This run uses the IHP SG13G2 PDK with a modified .lib file. The gates' delay, capacitance and power values were changed, so the results differ from those of the original IHP SG13G2. The other PDK files (.lef, .gds, wire RC) are unchanged.

==> src/rtl/ddr_pair_deser.sv <==
// Dual-edge receive deserializer: pairs the negedge and posedge samples of din
// each cycle and assembles them MSB-first into WORD_W-bit words behind a valid/ready slot.
module ddr_pair_deser #(
   parameter int WORD_W = 8
) (
   input  logic              clk,
   input  logic              rst,
   input  logic              din,
   input  logic              en,
   input  logic              align,
   output logic [WORD_W-1:0] dout,
   output logic              dout_valid,
   input  logic              dout_ready,
   output logic              overflow
);

   localparam int PAIRS = WORD_W / 2;
   localparam int CNT_W = (PAIRS > 1) ? $clog2(PAIRS) : 1;
   localparam logic [CNT_W-1:0] CNT_LAST = CNT_W'(PAIRS - 1);

   logic              neg_bit_q;
   logic [1:0]        pair;
   logic [CNT_W-1:0]  cnt_q, cnt_d;
   logic [WORD_W-1:0] shift_q, shift_d;
   logic [WORD_W-1:0] word;
   logic [WORD_W-1:0] dout_q, dout_d;
   logic              valid_q, valid_d;
   logic              ovf_q, ovf_d;
   logic              word_done;
   logic              slot_free;

   // Older half-bit: captured on the falling edge between two posedges.
   always_ff @(negedge clk) begin
      if (rst) neg_bit_q <= 1'b0;
      else     neg_bit_q <= din;
   end

   assign pair = {neg_bit_q, din};

   always_comb begin
      word      = (shift_q << 2) | WORD_W'(pair);
      word_done = !align && en && (cnt_q == CNT_LAST);
      slot_free = !valid_q || dout_ready;

      cnt_d   = cnt_q;
      shift_d = shift_q;
      dout_d  = dout_q;
      valid_d = valid_q;
      ovf_d   = ovf_q;

      if (align) begin
         cnt_d   = '0;
         shift_d = '0;
      end else if (en) begin
         if (cnt_q == CNT_LAST) begin
            cnt_d   = '0;
            shift_d = '0;
         end else begin
            cnt_d   = cnt_q + 1'b1;
            shift_d = word;
         end
      end

      // A completed word may replace a word being accepted in the same cycle.
      if (word_done) begin
         if (slot_free) begin
            dout_d  = word;
            valid_d = 1'b1;
         end else begin
            ovf_d = 1'b1;
         end
      end else if (valid_q && dout_ready) begin
         valid_d = 1'b0;
      end
   end

   always_ff @(posedge clk) begin
      if (rst) begin
         cnt_q   <= '0;
         shift_q <= '0;
         dout_q  <= '0;
         valid_q <= 1'b0;
         ovf_q   <= 1'b0;
      end else begin
         cnt_q   <= cnt_d;
         shift_q <= shift_d;
         dout_q  <= dout_d;
         valid_q <= valid_d;
         ovf_q   <= ovf_d;
      end
   end

   assign dout       = dout_q;
   assign dout_valid = valid_q;
   assign overflow   = ovf_q;

endmodule

==> config.mk <==
export PLATFORM = ihp-sg13g2
export DESIGN_NAME = ddr_pair_deser
export DESIGN_NICKNAME = d
export VERILOG_FILES = /design/src/rtl/ddr_pair_deser.sv
export SDC_FILE = /design/constraint.sdc
export NUM_CORES = 1
export LEC_CHECK = 0
export ABC_AREA = 1
export BUFFER_PORTS_ARGS = -buffer_cell sg13g2_buf_2
export CAP_MARGIN = 10
export CORE_AREA = 22 22 85 88
export CTS_CLUSTER_DIAMETER = 40
export DETAILED_ROUTE_END_ITERATION = 8
export DIE_AREA = 0 0 107 110
export GPL_ROUTABILITY_DRIVEN = 0
export HOLD_SLACK_MARGIN = 0.02
export LIB_FILES = /design/modified/sg13g2_stdcell_typ_1p20V_25C.lib
export PLACE_DENSITY = 0.71
export SLEW_MARGIN = 40
export SYNTH_ARGS = -nofsm -noshare
export SYNTH_HDL_FRONTEND = slang
export SYNTH_SLANG_ARGS = --single-unit
==> constraint.sdc <==
create_clock -name clk -period 1.41 [get_ports clk]
set_input_delay 0.141 -clock clk [delete_from_list [all_inputs] [get_ports clk]]
set_output_delay 0.141 -clock clk [all_outputs]
set_load 0.02 [all_outputs]
==> ihp-sg13g2_excerpts/config.mk <==
# From ihp-sg13g2/config.mk (excerpt)
# The design's config.mk overrides what is set with ?=.
export DONT_USE_CELLS += \
sg13g2_lgcp_1 \
sg13g2_sighold \
sg13g2_slgcp_1 \
sg13g2_dfrbp_2
export IO_PLACER_V ?= Metal2
export IO_PLACER_H ?= Metal3
export CORE_MARGIN ?= 17.5
export PLACE_DENSITY ?= 0.65
export MIN_ROUTING_LAYER    ?= Metal2
export MAX_ROUTING_LAYER    ?= Metal5
==> ihp-sg13g2_excerpts/tech.lef <==
# From ihp-sg13g2/lef/sg13g2_tech.lef (excerpt)
LAYER Metal2
  TYPE ROUTING ;
  DIRECTION VERTICAL ;
  PITCH 0.48 ;
  WIDTH 0.20 ;
END Metal2
LAYER Metal3
  TYPE ROUTING ;
  DIRECTION HORIZONTAL ;
  PITCH 0.42 ;
  WIDTH 0.20 ;
END Metal3
LAYER Metal4
  TYPE ROUTING ;
  DIRECTION VERTICAL ;
  PITCH 0.48 ;
  WIDTH 0.20 ;
END Metal4
LAYER Metal5
  TYPE ROUTING ;
  DIRECTION HORIZONTAL ;
  PITCH 0.42 ;
  WIDTH 0.20 ;
END Metal5
# From ihp-sg13g2/lef/sg13g2_stdcell.lef (excerpt)
SITE CoreSite
  CLASS CORE ;
  SIZE 0.48 BY 3.78 ;
END CoreSite
==> ihp-sg13g2_excerpts/setRC.tcl <==
# From ihp-sg13g2/setRC.tcl (excerpt)
# Resistance in kohm and capacitance in pF, per um of wire. Final timing uses extracted values instead.
set_layer_rc -layer Metal2 -resistance 2.53519E-03 -capacitance 1.69121E-04
set_layer_rc -layer Metal3 -resistance 1.54329E-03 -capacitance 1.82832E-04
set_layer_rc -layer Metal4 -resistance 6.31424E-04 -capacitance 1.66454E-04
set_layer_rc -layer Metal5 -resistance 6.84051E-04 -capacitance 8.57431E-05
set_wire_rc -signal -resistance 2.07259E-03 -capacitance 1.73072E-04
set_wire_rc -clock -resistance 2.48603E-03 -capacitance 1.44812E-04
==> ihp-sg13g2_excerpts/modified/cells.lib <==
/* Modified .lib (not the original IHP SG13G2 values) */
/* An excerpt, not the whole library; the values are the modified ones that the flow read. It holds,
   for a selection of cell families, the type with the most total area after synthesis of the first
   run. The tables are samples, cut to their first index points. Other cells, attributes and tables
   are omitted. */
/* /design/modified/sg13g2_stdcell_typ_1p20V_25C.lib (modified) */
library (sg13g2_stdcell_typ_1p20V_25C) {
  delay_model : table_lookup;
  capacitive_load_unit (1,pf);
  leakage_power_unit : "1pW";
  time_unit : "1ns";
  voltage_unit : "1V";
  nom_voltage : 1.2;
  power_lut_template (POWER_7x7ds1) {
    variable_1 : input_transition_time;
    variable_2 : total_output_net_capacitance;
  }
  lu_table_template (TIMING_DELAY_7x7ds1) {
    variable_1 : input_net_transition;
    variable_2 : total_output_net_capacitance;
  }
  power_lut_template (passive_POWER_7x1ds1) {
    variable_1 : input_transition_time;
  }
  cell (sg13g2_a21oi_1) {
    area : 9.072;
    cell_leakage_power : 127.069;
    pin (Y) {
      direction : "output";
      function : "!((A1*A2)+B1)";
      timing () {
        related_pin : "A1";
        timing_sense : negative_unate;
        timing_type : combinational;
        cell_rise (TIMING_DELAY_7x7ds1) {
          index_1 ("0.0186, 0.0966");
          index_2 ("0.001, 0.0234, 0.039");
          values ( \
            "0.0267388, 0.101861, 0.15318", \
            "0.0414092, 0.120362, 0.171923" \
          );
        }
      }
      internal_power () {
        related_pin : "B1";
        rise_power (POWER_7x7ds1) {
          index_1 ("0.0186, 0.0966");
          index_2 ("0.001, 0.0234, 0.039");
          values ( \
            "0.00123468, 0.00148102, 0.0014583", \
            "0.00120195, 0.00134401, 0.00137045" \
          );
        }
      }
    }
    pin (A1) {
      direction : "input";
      capacitance : 0.00247141;
    }
    pin (A2) {
      direction : "input";
      capacitance : 0.00250058;
    }
    pin (B1) {
      direction : "input";
      capacitance : 0.0023602;
    }
  }
  cell (sg13g2_and3_1) {
    area : 12.7008;
    cell_leakage_power : 255.192;
    pin (X) {
      direction : "output";
      function : "(A*B*C)";
      timing () {
        related_pin : "A";
        timing_sense : positive_unate;
        timing_type : combinational;
        cell_rise (TIMING_DELAY_7x7ds1) {
          index_1 ("0.0186, 0.0966");
          index_2 ("0.001, 0.0234");
          values ( \
            "0.0674253, 0.124131", \
            "0.091275, 0.148363" \
          );
        }
      }
    }
    pin (A) {
      direction : "input";
      capacitance : 0.00273858;
    }
    pin (B) {
      direction : "input";
      capacitance : 0.00271556;
    }
    pin (C) {
      direction : "input";
      capacitance : 0.00272428;
    }
  }
  cell (sg13g2_buf_8) {
    area : 23.5872;
    cell_leakage_power : 1163.72;
    pin (X) {
      direction : "output";
      function : "A";
      timing () {
        related_pin : "A";
        timing_sense : positive_unate;
        timing_type : combinational;
        cell_rise (TIMING_DELAY_7x7ds1) {
          index_1 ("0.0186, 0.0966, 0.174");
          index_2 ("0.001, 0.1872, 0.312");
          values ( \
            "0.0441376, 0.101682, 0.136337", \
            "0.074006, 0.132479, 0.167016", \
            "0.093438, 0.153462, 0.187925" \
          );
        }
      }
    }
    pin (A) {
      direction : "input";
      capacitance : 0.00642433;
    }
  }
  cell (sg13g2_dfrbpq_1) {
    area : 48.9888;
    cell_leakage_power : 847.457;
    pin (Q) {
      direction : "output";
      function : "IQ";
      timing () {
        related_pin : "CLK";
        timing_sense : non_unate;
        timing_type : rising_edge;
        cell_rise (TIMING_DELAY_7x7ds1) {
          index_1 ("0.0186, 0.0966, 0.174");
          index_2 ("0.001, 0.0234, 0.039");
          values ( \
            "0.121923, 0.172814, 0.2066", \
            "0.151229, 0.202568, 0.236445", \
            "0.171251, 0.222495, 0.256363" \
          );
        }
      }
    }
    pin (CLK) {
      direction : "input";
      capacitance : 0.00227114;
      internal_power () {
        rise_power (passive_POWER_7x1ds1) {
          index_1 ("0.0186, 0.0966, 0.174");
          values ( \
            "0.00883744, 0.0085284, 0.00854952" \
          );
        }
      }
    }
    pin (D) {
      direction : "input";
      capacitance : 0.00116409;
    }
    pin (RESET_B) {
      direction : "input";
      capacitance : 0.00417106;
    }
    ff (IQ,IQN) {
      clear : "RESET_B'";
      clocked_on : "CLK";
      next_state : "D";
    }
  }
  cell (sg13g2_inv_1) {
    area : 5.4432;
    cell_leakage_power : 53.5527;
    pin (Y) {
      direction : "output";
      function : "!(A)";
      timing () {
        related_pin : "A";
        timing_sense : negative_unate;
        timing_type : combinational;
        cell_rise (TIMING_DELAY_7x7ds1) {
          index_1 ("0.0186, 0.0966, 0.174");
          index_2 ("0.001, 0.0234");
          values ( \
            "0.0201534, 0.083199", \
            "0.0390367, 0.124831", \
            "0.0484701, 0.157809" \
          );
        }
      }
    }
    pin (A) {
      direction : "input";
      capacitance : 0.00226529;
    }
  }
  cell (sg13g2_nand3_1) {
    area : 9.072;
    cell_leakage_power : 113.34;
    pin (Y) {
      direction : "output";
      function : "!(A*B*C)";
      timing () {
        related_pin : "A";
        timing_sense : negative_unate;
        timing_type : combinational;
        cell_rise (TIMING_DELAY_7x7ds1) {
          index_1 ("0.0186, 0.0966, 0.174");
          index_2 ("0.001, 0.0234");
          values ( \
            "0.0194701, 0.0679343", \
            "0.0374636, 0.1006", \
            "0.0463923, 0.126557" \
          );
        }
      }
      internal_power () {
        related_pin : "C";
        rise_power (POWER_7x7ds1) {
          index_1 ("0.0186, 0.0966, 0.174");
          index_2 ("0.001, 0.0234");
          values ( \
            "0.00156001, 0.00156791", \
            "0.00141918, 0.00149714", \
            "0.0014589, 0.00145973" \
          );
        }
      }
    }
    pin (A) {
      direction : "input";
      capacitance : 0.00279338;
    }
    pin (B) {
      direction : "input";
      capacitance : 0.00291921;
    }
    pin (C) {
      direction : "input";
      capacitance : 0.00288979;
    }
  }
  cell (sg13g2_nor2_1) {
    area : 7.2576;
    cell_leakage_power : 106.971;
    pin (Y) {
      direction : "output";
      function : "!(A+B)";
      timing () {
        related_pin : "A";
        timing_sense : negative_unate;
        timing_type : combinational;
        cell_rise (TIMING_DELAY_7x7ds1) {
          index_1 ("0.0186, 0.0966, 0.174");
          index_2 ("0.001, 0.0234, 0.039");
          values ( \
            "0.0343973, 0.141792, 0.215411", \
            "0.0538007, 0.167313, 0.241179", \
            "0.0643438, 0.189581, 0.264389" \
          );
        }
      }
    }
    pin (A) {
      direction : "input";
      capacitance : 0.0022501;
    }
    pin (B) {
      direction : "input";
      capacitance : 0.0021601;
    }
  }
  cell (sg13g2_o21ai_1) {
    area : 9.072;
    cell_leakage_power : 173.497;
    pin (Y) {
      direction : "output";
      function : "!((A1+A2)*B1)";
      timing () {
        related_pin : "A1";
        timing_sense : negative_unate;
        timing_type : combinational;
        cell_rise (TIMING_DELAY_7x7ds1) {
          index_1 ("0.0186, 0.0966, 0.174");
          index_2 ("0.001, 0.0234, 0.039");
          values ( \
            "0.0380997, 0.127467, 0.188661", \
            "0.0543485, 0.145938, 0.207293", \
            "0.0649139, 0.161746, 0.223325" \
          );
        }
      }
    }
    pin (A1) {
      direction : "input";
      capacitance : 0.00273096;
    }
    pin (A2) {
      direction : "input";
      capacitance : 0.00270589;
    }
    pin (B1) {
      direction : "input";
      capacitance : 0.0025998;
    }
  }
  cell (sg13g2_tiehi) {
    area : 7.2576;
    cell_leakage_power : 76.0666;
    pin (L_HI) {
      direction : "output";
      function : "1";
    }
  }
}
The following results are with the modified .lib, not the original.
# Word level (Yosys, flattened, before mapping)

Index checks and enable logic that the tools add are counted.
W data, S select, Z words.

Bits in registers: 19
Bits of input ports: 6
Output and inout bits: 10

$add $sub $neg: 1
Eq/ne operators: 2
Multiplexer cells: 5
Bitwise operators: 2
Reduce and logical (&&, ||, !) cells: 11

Operators by type and width:

| operator              | number |
|---|---|
| $or A8 B2 Y8          | 1 |
| $mux W6               | 1 |
| $reduce_and A2 Y1     | 3 |
| $logic_and A1 B1 Y1   | 3 |
| $mux W1               | 3 |
| $add A2 B1 Y2 const B | 1 |
| $eq A2 B2 Y1 const B  | 1 |
| $logic_not A1 Y1      | 2 |
| $mux W2               | 1 |
| $ne A2 B1 Y1 const B  | 1 |
| $reduce_bool A2 Y1    | 1 |
| $reduce_or A2 Y1      | 1 |
| $logic_or A1 B1 Y1    | 1 |
| $not A1 Y1            | 1 |

# Longest topological paths before layout

Gate-level depths: netlist of the first run.

Depth after elaboration: 5
Depth in mapped cells: 5
Gate-level depth less buffers: 5

# Cells and area after synthesis of the first run, for the excerpt's cell types

Cells by type:

| cell                         | number | area of all instances (µm²) |
|---|---|---|
| dfrbpq_1                     | 19     | 930.8 |
| a21oi_1                      | 18     | 163.3 |
| nand3_1                      | 14     | 127.0 |
| o21ai_1                      | 8      | 72.6 |
| buf_8                        | 1      | 23.6 |
| inv_1                        | 3      | 16.3 |
| nor2_1                       | 2      | 14.5 |
| and3_1                       | 1      | 12.7 |
| tiehi                        | 1      | 7.3 |
| types not in the excerpt (9) | 20     | 166.9 |
| all cells                    | 87     | 1,535.0 |

The following results are with the modified .lib, not the original.
==> impl_metrics.py, run 1 <==
metrics = {
    "status": {
        "status": "completed",
    },
    "setup_path": {
        "crit_path_end_kind": "flop",
        "worstSetupStartpoint": "neg_bit_q",
        "cp_data_arrival_time_ns": 1.11,
        "crit_type": "reg -> reg",
        "cp_max_fo": 2,
        "start_kind": "flop",
        "r2r_start": "neg_bit_q",
        "critPathRequiredTime_ns": 1.45,
        "rr_worst_depth": 2,
    },
    "grt": {
        "grt_max_degree": 9,
        "antenna_found_initial": 0,
        "track_usage_pct": 3.45,
        "grt_first_pass_wirelength_um": 4330,
        "grt-ovfl-total": 0,
        "grt_pass1_vias": 727,
    },
    "power_and_ir_drop": {
        "power_leakage_nw": 188,
        "power.density_nw_per_um2": 414,
        "irDropWorstVdd_uv": 2870,
    },
    "route": {
        "drc": 0,
        "wl_um": 2630,
        "drtIter0Drc": 57,
        "dr.pass1.iters": 4,
        "wire_per_inst_um": 20.2,
        "vias_per_cell": 5.28,
        "dr_total_vias": 686,
        "drtAntennaViolNets": 0,
    },
    "sta": {
        "rsz0062_at_grt": "no",
        "tns_ns": 0,
        "drv_slew": 0,
        "hold_violations": 0,
        "tightest_slew_ns": 0.132,
        "fanout_violations": 0,
        "setup_viol_count_final": 0,
        "fin_skew_ns": 0.0354,
        "slew_headroom_pct": 94.7,
    },
    "die": {
        "core_um2": 4040,
        "die_area_um2": 11800,
        "num_rows": 17,
        "initial_utilization_pct": 38.0,
        "fp.dieW_um": 107,
        "taps": 0,
        "ios": 16,
        "die_h_um": 110,
    },
    "placement": {
        "io_buffers": 15,
        "dp_hpwl_um": 2030,
        "placed_cells": 123,
        "place_area_um2": 1810,
    },
    "synthesis": {
        "syn_area_per_cell_um2": 17.6,
        "synth_cell_type_count": 18,
        "syn_inst": 87,
        "ys_ff_latch": 19,
        "syn_area_um2": 1530,
        "ys_warn_count": 1,
        "synth-seq-area-share_pct": 60.6,
    },
    "cts": {
        "cts-resized-gates": 0,
        "clockBufferDepth": 2,
        "cts_hold_buf": 0,
        "clk_pin_slew_ns": 0.04,
        "htreeDepth": 2,
        "cts_inserted_buffers": 5,
        "cts_tree": "built",
        "clock_sinks": 19,
        "cts_setup_buffers": 0,
        "clk_latency_ns": 0.17,
        "root_buffer": "buf_2",
    },
    "hold_path": {
        "hold_start": "rst",
        "holdPathStages": 2,
        "hold_path_class": "in -> reg",
    },
    "layout": {
        "fin_util_pct": 46.1,
        "fin_cells": 130,
        "final_cell_area_um2": 1860,
        "nets": 136,
        "drive_above_1_share_pct": 19.2,
        "area_growth_pct": 21.4,
        "n_antenna_cell": 0,
    },
    "job": {
        "maxCapViolations": 0,
    },
}
==> stage by stage <==
stage / total power, W / hold WS [ns] / setup slack (ns)
3_5_place_dp: 0.000622 / 0.197 / 0.353
2_1_floorplan: 0.000615 / 0.184 / 0.353
6_report: 0.000771 / 0.102 / 0.344
5_1_grt: 0.000799 / 0.0927 / 0.332
4_1_cts: 0.000778 / 0.0953 / 0.340
3_3_place_gp: 0.000621 / 0.197 / 0.362
==> layout make-up <==
class	instances	area (um2)
Sequential cell	19	931
Clock buffer	6	52.6
Fill cell	257	2180
Multi-Input combinational cell	59	526
Tie cell	19	138
Timing Repair Buffer	21	180
Inverter	4	25.4
Clock inverter	2	10.9
==> synth_stat cells <==
cell type | instances | area share [%]
buf_2 | 1 | 0.59
inv_2 | 2 | 0.95
nand3_1 | 14 | 8.3
inv_1 | 3 | 1.1
o21ai_1 | 8 | 4.7
and3_1 | 1 | 0.83
nand2_1 | 8 | 3.8
nand2_2 | 2 | 1.4
buf_8 | 1 | 1.5
a21oi_1 | 18 | 11
tiehi | 1 | 0.47
nor2_2 | 1 | 0.71
nor3_1 | 1 | 0.59
nor2b_1 | 1 | 0.59
nand2b_1 | 3 | 1.8
dfrbpq_1 | 19 | 61
nor2_1 | 2 | 0.95
buf_1 | 1 | 0.47
==> cells by family after synthesis <==
kind of cell	after synthesis	share of synthesized area, %
simple gates	33	18.9
other cells	1	0.473
compound gates	26	15.4
buf+inv	8	4.61
flops	19	60.6
==> flip-flops by register name, summed over array words and instances, names as in the netlist <==
name	cells
neg_bit_q	1
dout	8
cnt_q	2
overflow	1
shift_q	6
dout_valid	1
==> cells in the final DEF, fill, tap and decap left out <==
cell      synthesis  final
inv_1             3      4
buf_2             1     20
nand2b_1          3      3
a21oi_1          18     18
inv_2             2      2
nor2_2            1      1
nand3_1          14     14
buf_1             1      7
nor3_1            1      1
dfrbpq_1         19     19
nand2_2           2      2
tiehi             1     19
nor2b_1           1      1
nand2_1           8      8
and3_1            1      1
nor2_1            2      2
o21ai_1           8      8
==> per-layer routing <==
layer,track usage [%],vias up,routed length (um)
Metal1,-,379,-
Metal2,8.82,300,1460
Metal3,5.35,7,1150
Metal4,0,0,19
Metal5,0,-,0
==> worst max-delay path: stages, from the launching register on <==
cell      delay (ns)
dfrbpq_1        0.14
nand3_1         0.06
a21oi_1         0.04
==> report_power, final <==
| group | internal, W | switching, W |
|---|---|---|
| Sequential | 0.000586 | 0.00000235 |
| Combinational | 0.00000582 | 0.0000173 |
| Clock | 0.0000528 | 0.000106 |
==> worst paths after layout <==
kind,slack (ns),to
max reg2reg,0.34,dout[1]
max,0.34,dout[1]
min reg2reg,0.21,overflow
min,0.10,dout[0]
Note: power is estimated with default switching activity, not from simulation.
==> run 2, diff against run 1 <==
--- a/config.mk
+++ b/config.mk
@@ -15,7 +15,7 @@
 export GPL_ROUTABILITY_DRIVEN = 0
 export HOLD_SLACK_MARGIN = 0.02
 export LIB_FILES = /design/modified/sg13g2_stdcell_typ_1p20V_25C.lib
-export PLACE_DENSITY = 0.71
+export PLACE_DENSITY = 0.73
 export SLEW_MARGIN = 40
 export SYNTH_ARGS = -nofsm -noshare
 export SYNTH_HDL_FRONTEND = slang
==> constraint.sdc (replaced) <==
create_clock -name clk -period 0.9 [get_ports clk]
set_input_delay 0.09 -clock clk [delete_from_list [all_inputs] [get_ports clk]]
set_output_delay 0.09 -clock clk [all_outputs]
set_load 0.02 [all_outputs]
The following results are with the modified .lib, not the original.
==> run 2 against run 1 <==
Compared with the run above: sequential cell count did not move; critical path depth did not move; utilization did not move; sequential share of layout area did not move; power rose by 57%; first-iteration DRC count fell by 16%; die area did not move; clock skew fell by 0.0037 ns; setup slack got worse by 0.27 ns; global-route usage rose by 0.23 points; routed wire length rose by 5.6%.
==> impl_metrics.py, run 2 (same netlist as run 1, synthesis figures left out) <==
metrics = {
    "grt": {
        "grt_first_pass_wirelength_um": 4520,
        "grt-ovfl-total": 0,
        "track_usage_pct": 3.68,
        "grt_pass1_vias": 767,
        "antenna_found_initial": 0,
        "grt_max_degree": 9,
    },
    "cts": {
        "cts_hold_buf": 0,
        "clk_latency_ns": 0.17,
        "cts-resized-gates": 0,
        "clk_pin_slew_ns": 0.04,
        "root_buffer": "buf_2",
        "clockBufferDepth": 2,
        "cts_setup_buffers": 0,
        "cts_inserted_buffers": 5,
        "cts_tree": "built",
        "clock_sinks": 19,
        "htreeDepth": 2,
    },
    "power_and_ir_drop": {
        "p_sw_w": 0.000203,
        "combPwrFrac_pct": 3.1,
        "p_int_w": 0.00101,
        "p_seq_share_pct": 76.0,
        "irDropWorstVdd_uv": 6660,
        "power.density_nw_per_um2": 651,
        "netSwitchingFraction_pct": 16.7,
        "pwr-share-clk_pct": 20.9,
        "power_leakage_nw": 188,
    },
    "die": {
        "taps": 0,
        "fp.dieW_um": 107,
        "die_area_um2": 11800,
        "core_um2": 4040,
        "initial_utilization_pct": 38.0,
        "ios": 16,
        "die_h_um": 110,
        "num_rows": 17,
    },
    "placement": {
        "io_buffers": 15,
        "dp_hpwl_um": 2090,
        "placed_cells": 123,
        "place_area_um2": 1810,
    },
    "route": {
        "wl_metal2_um": 1580,
        "route.metal4.wl_um": 18,
        "drc": 0,
        "drtIter0Drc": 48,
        "wire_per_inst_um": 21.3,
        "drtAntennaViolNets": 0,
        "wl_um": 2780,
        "vias_per_cell": 5.26,
        "wl_metal3_um": 1180,
        "dr_total_vias": 684,
        "dr.pass1.iters": 4,
    },
    "layout": {
        "fin_cells": 130,
        "final_cell_area_um2": 1860,
        "drive_above_1_share_pct": 19.2,
        "area_growth_pct": 21.4,
        "final_common_cell": "buf_2",
        "largest_reg_flops": 8,
        "layout_common_cells": "20 x buf_2, 19 x dfrbpq_1, 19 x tiehi",
        "nets": 136,
        "n_antenna_cell": 0,
    },
    "setup_path": {
        "critPathRequiredTime_ns": 0.95,
        "crit_path_end_kind": "flop",
        "crit_type": "reg -> reg",
        "rr_worst_depth": 2,
        "cp_data_arrival_time_ns": 0.87,
        "start_kind": "flop",
        "cp_max_fo": 2,
        "reg2reg_slack_ns": 0.07,
        "r2r_start": "neg_bit_q",
        "worstReg2RegEnd": "shift_q[1]",
    },
    "sta": {
        "tns_ns": 0,
        "drv_slew": 0,
        "tightest_slew_ns": 0.157,
        "fanout_violations": 0,
        "hold_violations": 0,
        "slew_headroom_pct": 93.7,
        "fin_skew_ns": 0.0318,
        "setup_viol_count_final": 0,
        "rsz0062_at_grt": "no",
    },
    "job": {
        "maxCapViolations": 0,
    },
    "hold_path": {
        "holdPathStages": 2,
        "hold_start": "rst",
        "whs_endpoint": "dout[0]",
        "hold_path_class": "in -> reg",
    },
    "status": {
        "status": "completed",
    },
}
==> run 2: cell counts in the layout (fill, tap and decap cells not counted) <==
No cell type changed its count.
==> run 2: worst max-delay path: stages (launching register included) <==
cell      delay (ns)
dfrbpq_1        0.14
nand3_1         0.07
a21oi_1         0.05
==> run 2: layout make-up <==
type | instances | area [um2]
clock inverter | 2 | 10.9
tie | 19 | 138
clock buffer | 6 | 52.6
sequential | 19 | 931
timing repair buffer | 21 | 180
fill | 250 | 2180
multi-input combinational | 59 | 526
inverter | 4 | 25.4
==> run 2: stage by stage <==
step           setup slack (ns)  hold WS, ns  util (%)  power, W
2_1_floorplan             0.145        0.133         -  0.000963
3_3_place_gp              0.135        0.189      44.7  0.000973
3_5_place_dp              0.114        0.194      44.7  0.000975
4_1_cts                  0.0757       0.0395      46.1   0.00123
5_1_grt                  0.0480       0.0263      46.1   0.00127
6_report                 0.0731       0.0498      46.1   0.00121
==> run 2: routing by layer <==
layer   up-vias  track usage [%]  part of all wire (%)
Metal1      380                -                     -
Metal2      299             9.64                    57
Metal3        5             5.54                    42
Metal4        0                0                  0.65
Metal5        -                0                     0
==> run 2: power groups by stage <==
stage / combinational [W] / sequential (W) / clock [W]
floorplan: 0.0000247 / 0.000932 / 0.00000600
global placement: 0.0000339 / 0.000933 / 0.00000600
detailed placement: 0.0000356 / 0.000933 / 0.00000600
CTS: 0.0000357 / 0.000922 / 0.000270
global route: 0.0000423 / 0.000921 / 0.000307
finish: 0.0000374 / 0.000922 / 0.000254
==> run 2: worst max path at each step <==
stage | depth (start not counted) | startpoint | slack (ns) | end
after floorplan | 2 | neg_bit_q | 0.14 | dout[1]
after global placement | 2 | neg_bit_q | 0.13 | dout[1]
after detailed placement | 2 | neg_bit_q | 0.11 | shift_q[1]
after CTS | 2 | neg_bit_q | 0.08 | shift_q[1]
after global routing | 2 | neg_bit_q | 0.05 | shift_q[1]
final | 2 | neg_bit_q | 0.07 | shift_q[1]
==> run 3, diff against run 2 <==
--- a/config.mk
+++ b/config.mk
@@ -5,7 +5,6 @@
 export SDC_FILE = /design/constraint.sdc
 export NUM_CORES = 1
 export LEC_CHECK = 0
-export ABC_AREA = 1
 export BUFFER_PORTS_ARGS = -buffer_cell sg13g2_buf_2
 export CAP_MARGIN = 10
 export CORE_AREA = 22 22 85 88
@@ -15,7 +14,7 @@
 export GPL_ROUTABILITY_DRIVEN = 0
 export HOLD_SLACK_MARGIN = 0.02
 export LIB_FILES = /design/modified/sg13g2_stdcell_typ_1p20V_25C.lib
-export PLACE_DENSITY = 0.73
+export PLACE_DENSITY = 0.75
 export SLEW_MARGIN = 40
 export SYNTH_ARGS = -nofsm -noshare
 export SYNTH_HDL_FRONTEND = slang
The following results are with the modified .lib, not the original.
==> run 3 against run 2 <==
Compared with the run above: area after synthesis is 4.1% higher; non-clock buffer count down 1; clock skew increased by 0.0038 ns; first-iteration DRC count is 60% lower; die area did not move; sequential power about the same; routed wire length fell by 15%; worst hold slack improved by 0.023 ns; cell area up 1.8%; global-route usage fell by 0.48 points; critical path type unchanged; largest cell class unchanged; largest power group unchanged.
==> impl_metrics.py, run 3 <==
metrics = {
    "power_and_ir_drop": {
        "netSwitchingFraction_pct": 16.3,
        "p_seq_share_pct": 76.1,
        "combPwrFrac_pct": 3.2,
        "p_int_w": 0.00101,
        "irDropWorstVdd_uv": 3090,
        "power_leakage_nw": 189,
        "power.density_nw_per_um2": 639,
        "pwr-share-clk_pct": 20.7,
        "p_sw_w": 0.000198,
    },
    "synthesis": {
        "syn_area_um2": 1600,
        "yosys-top-cells-count": "24 x nor2b_1, 19 x dfrbpq_1, 8 x a21oi_1, 8 x mux2_1, 8 x nor2_1",
        "synth-main-ff-cell": "dfrbpq_1",
        "yosysMostFrequentCell": "nor2b_1",
        "synth_cell_type_count": 17,
        "syn_inst": 83,
        "synth.area.top_cells": "dfrbpq_1 58%, nor2b_1 14%, mux2_1 9.1%, a21oi_1 4.5%, nor2_1 3.6%",
        "synth-seq-area-share_pct": 58.2,
        "yosys.area.top_type": "dfrbpq_1",
        "synth_comb_area_leader": "simple AND/OR/NAND/NOR gates",
        "synth-simple-area-share_pct": 21.2,
        "synth.top_cell.area_share_pct": 58.2,
        "ys_ff_latch": 19,
        "ys_warn_count": 1,
        "syn_area_per_cell_um2": 19.3,
        "synth-compound-area-share_pct": 5.11,
        "synth.area.mux_share_pct": 9.08,
        "synthXorXnorAreaFrac_pct": 0.908,
    },
    "route": {
        "drtAntennaViolNets": 0,
        "dr.pass1.iters": 4,
        "wl_um": 2360,
        "wl_metal2_um": 1400,
        "drc": 0,
        "drtIter0Drc": 19,
        "wire_per_inst_um": 19.2,
        "vias_per_cell": 4.73,
        "dr_total_vias": 582,
        "route.metal4.wl_um": 15,
        "wl_metal3_um": 943,
    },
    "setup_path": {
        "crit_path_end_kind": "flop",
        "cp_data_arrival_time_ns": 0.92,
        "cpPeakStageDelay_ns": 0.13,
        "critPathRequiredTime_ns": 0.95,
        "cp_slowest_cell": "dfrbpq_1",
        "cp_max_fo": 2,
        "timing.critical_path.buf_inv": 0,
        "path_delay_family": "flip-flops",
        "crit_type": "reg -> reg",
        "start_kind": "flop",
        "cp_cell_sequence": "nor2b_2 -> mux2_1",
    },
    "grt": {
        "grt_first_pass_wirelength_um": 3870,
        "track_usage_pct": 3.21,
        "antenna_found_initial": 0,
        "grt_pass1_vias": 627,
        "grt_max_degree": 9,
        "grt-ovfl-total": 0,
    },
    "layout": {
        "largest_reg_flops": 8,
        "layout_common_cells": "23 x nor2b_1, 21 x buf_2, 19 x dfrbpq_1, 19 x tiehi",
        "area_growth_pct": 18.6,
        "nets": 129,
        "drive_above_1_share_pct": 18.7,
        "n_antenna_cell": 0,
        "final_common_cell": "nor2b_1",
        "fin_util_pct": 46.9,
    },
    "job": {
        "maxCapViolations": 0,
    },
    "cts": {
        "cts_tree": "built",
        "clockBufferDepth": 2,
        "clk_pin_slew_ns": 0.04,
        "cts_hold_buf": 0,
        "root_buffer": "buf_2",
        "clock_sinks": 19,
        "cts_inserted_buffers": 5,
        "clk_latency_ns": 0.17,
        "htreeDepth": 2,
    },
    "hold_path": {
        "hold_path_class": "in -> reg",
    },
    "sta": {
        "tightest_slew_ns": 0.119,
        "fin_skew_ns": 0.0355,
        "fanout_violations": 0,
        "hold_violations": 0,
        "slew_headroom_pct": 95.3,
        "tns_ns": 0,
        "setup_viol_count_final": 0,
        "rsz0062_at_grt": "no",
        "drv_slew": 0,
    },
    "die": {
        "core_um2": 4040,
        "initial_utilization_pct": 39.6,
        "fp.dieW_um": 107,
        "taps": 0,
        "num_rows": 17,
        "die_area_um2": 11800,
        "ios": 16,
        "die_h_um": 110,
    },
    "placement": {
        "io_buffers": 15,
        "dp_hpwl_um": 1890,
    },
    "status": {
        "status": "completed",
    },
}
==> run 3: cell types whose count changed after synthesis, moves of 2 or more <==
cell	previous run	this run
a21oi_1	18	8
buf_1	1	3
inv_2	2	0
mux2_1	0	8
nand2_1	8	1
nand2_2	2	0
nand2b_1	3	1
nand3_1	14	1
nor2_1	2	8
nor2b_1	1	24
o21ai_1	8	1
==> run 3: logic make-up (layout without fill, tap and decap cells) <==
logic type,count (synthesis),after routing
compound gates,9,9
xor+xnor,1,1
buf+inv,7,29
flops,19,19
mux,8,8
other cells,1,19
simple gates,38,38
==> run 3: power groups by stage <==
stage / registers (W) / clock network, W / logic (W)
after floorplan: 0.000932 / 0.00000600 / 0.0000277
after global placement: 0.000933 / 0.00000600 / 0.0000366
after detailed placement: 0.000933 / 0.00000600 / 0.0000369
after CTS: 0.000921 / 0.000265 / 0.0000371
after global routing: 0.000921 / 0.000294 / 0.0000465
final: 0.000922 / 0.000251 / 0.0000391
==> run 3: area by class of cell <==
| type | instances | area, um2 |
|---|---|---|
| fill | 241 | 2140 |
| clock inverter | 2 | 10.9 |
| tie | 19 | 138 |
| multi-input combinational | 56 | 584 |
| timing repair buffer | 20 | 174 |
| clock buffer | 6 | 52.6 |
| inverter | 1 | 5.44 |
| sequential | 19 | 931 |
==> run 3: worst min-delay path, stage by stage <==
cell and delay [ns]:
buf_2 0.05, a21oi_1 0.03, nor2_1 0.02
==> run 3: through the flow <==
step	instances	area [um2]	hold slack, ns	setup slack [ns]	total power [W]
after detailed placement	116	1830	0.198	0.0655	0.000976
after floorplan	101	1730	0.162	0.0820	0.000966
after CTS	123	1890	0.0658	0.0251	0.00122
final	123	1900	0.0727	0.0253	0.00121
after global placement	116	1830	0.193	0.0738	0.000975
after global routing	123	1900	0.0677	0.00424	0.00126
==> run 3: what timing repair did <==
| action | in CTS | in global routing |
|---|---|---|
| gates resized for setup | 0 | 1 |
| setup buffers | 0 | 0 |
| endpoints found under the setup margin | 0 | 1 |
==> run 3: worst paths after layout <==
| kind | startpoint | to | slack, ns | cells past startpoint |
|---|---|---|---|---|
| worst max-delay path | neg_bit_q | dout[1] | 0.03 | 2 |
| worst min-delay path | din | shift_q[0] | 0.07 | 3 |
| worst max register to register | neg_bit_q | dout[1] | 0.03 | 2 |
| worst min register to register | cnt_q[1] | cnt_q[1] | 0.21 | 2 |
==> run 3: routing by layer <==
layer	GRT usage (%)	part of all wire [%]	vias up
Metal5	0	0	-
Metal1	-	-	340
Metal3	4.43	40	6
Metal4	0	0.64	0
Metal2	8.91	59	236
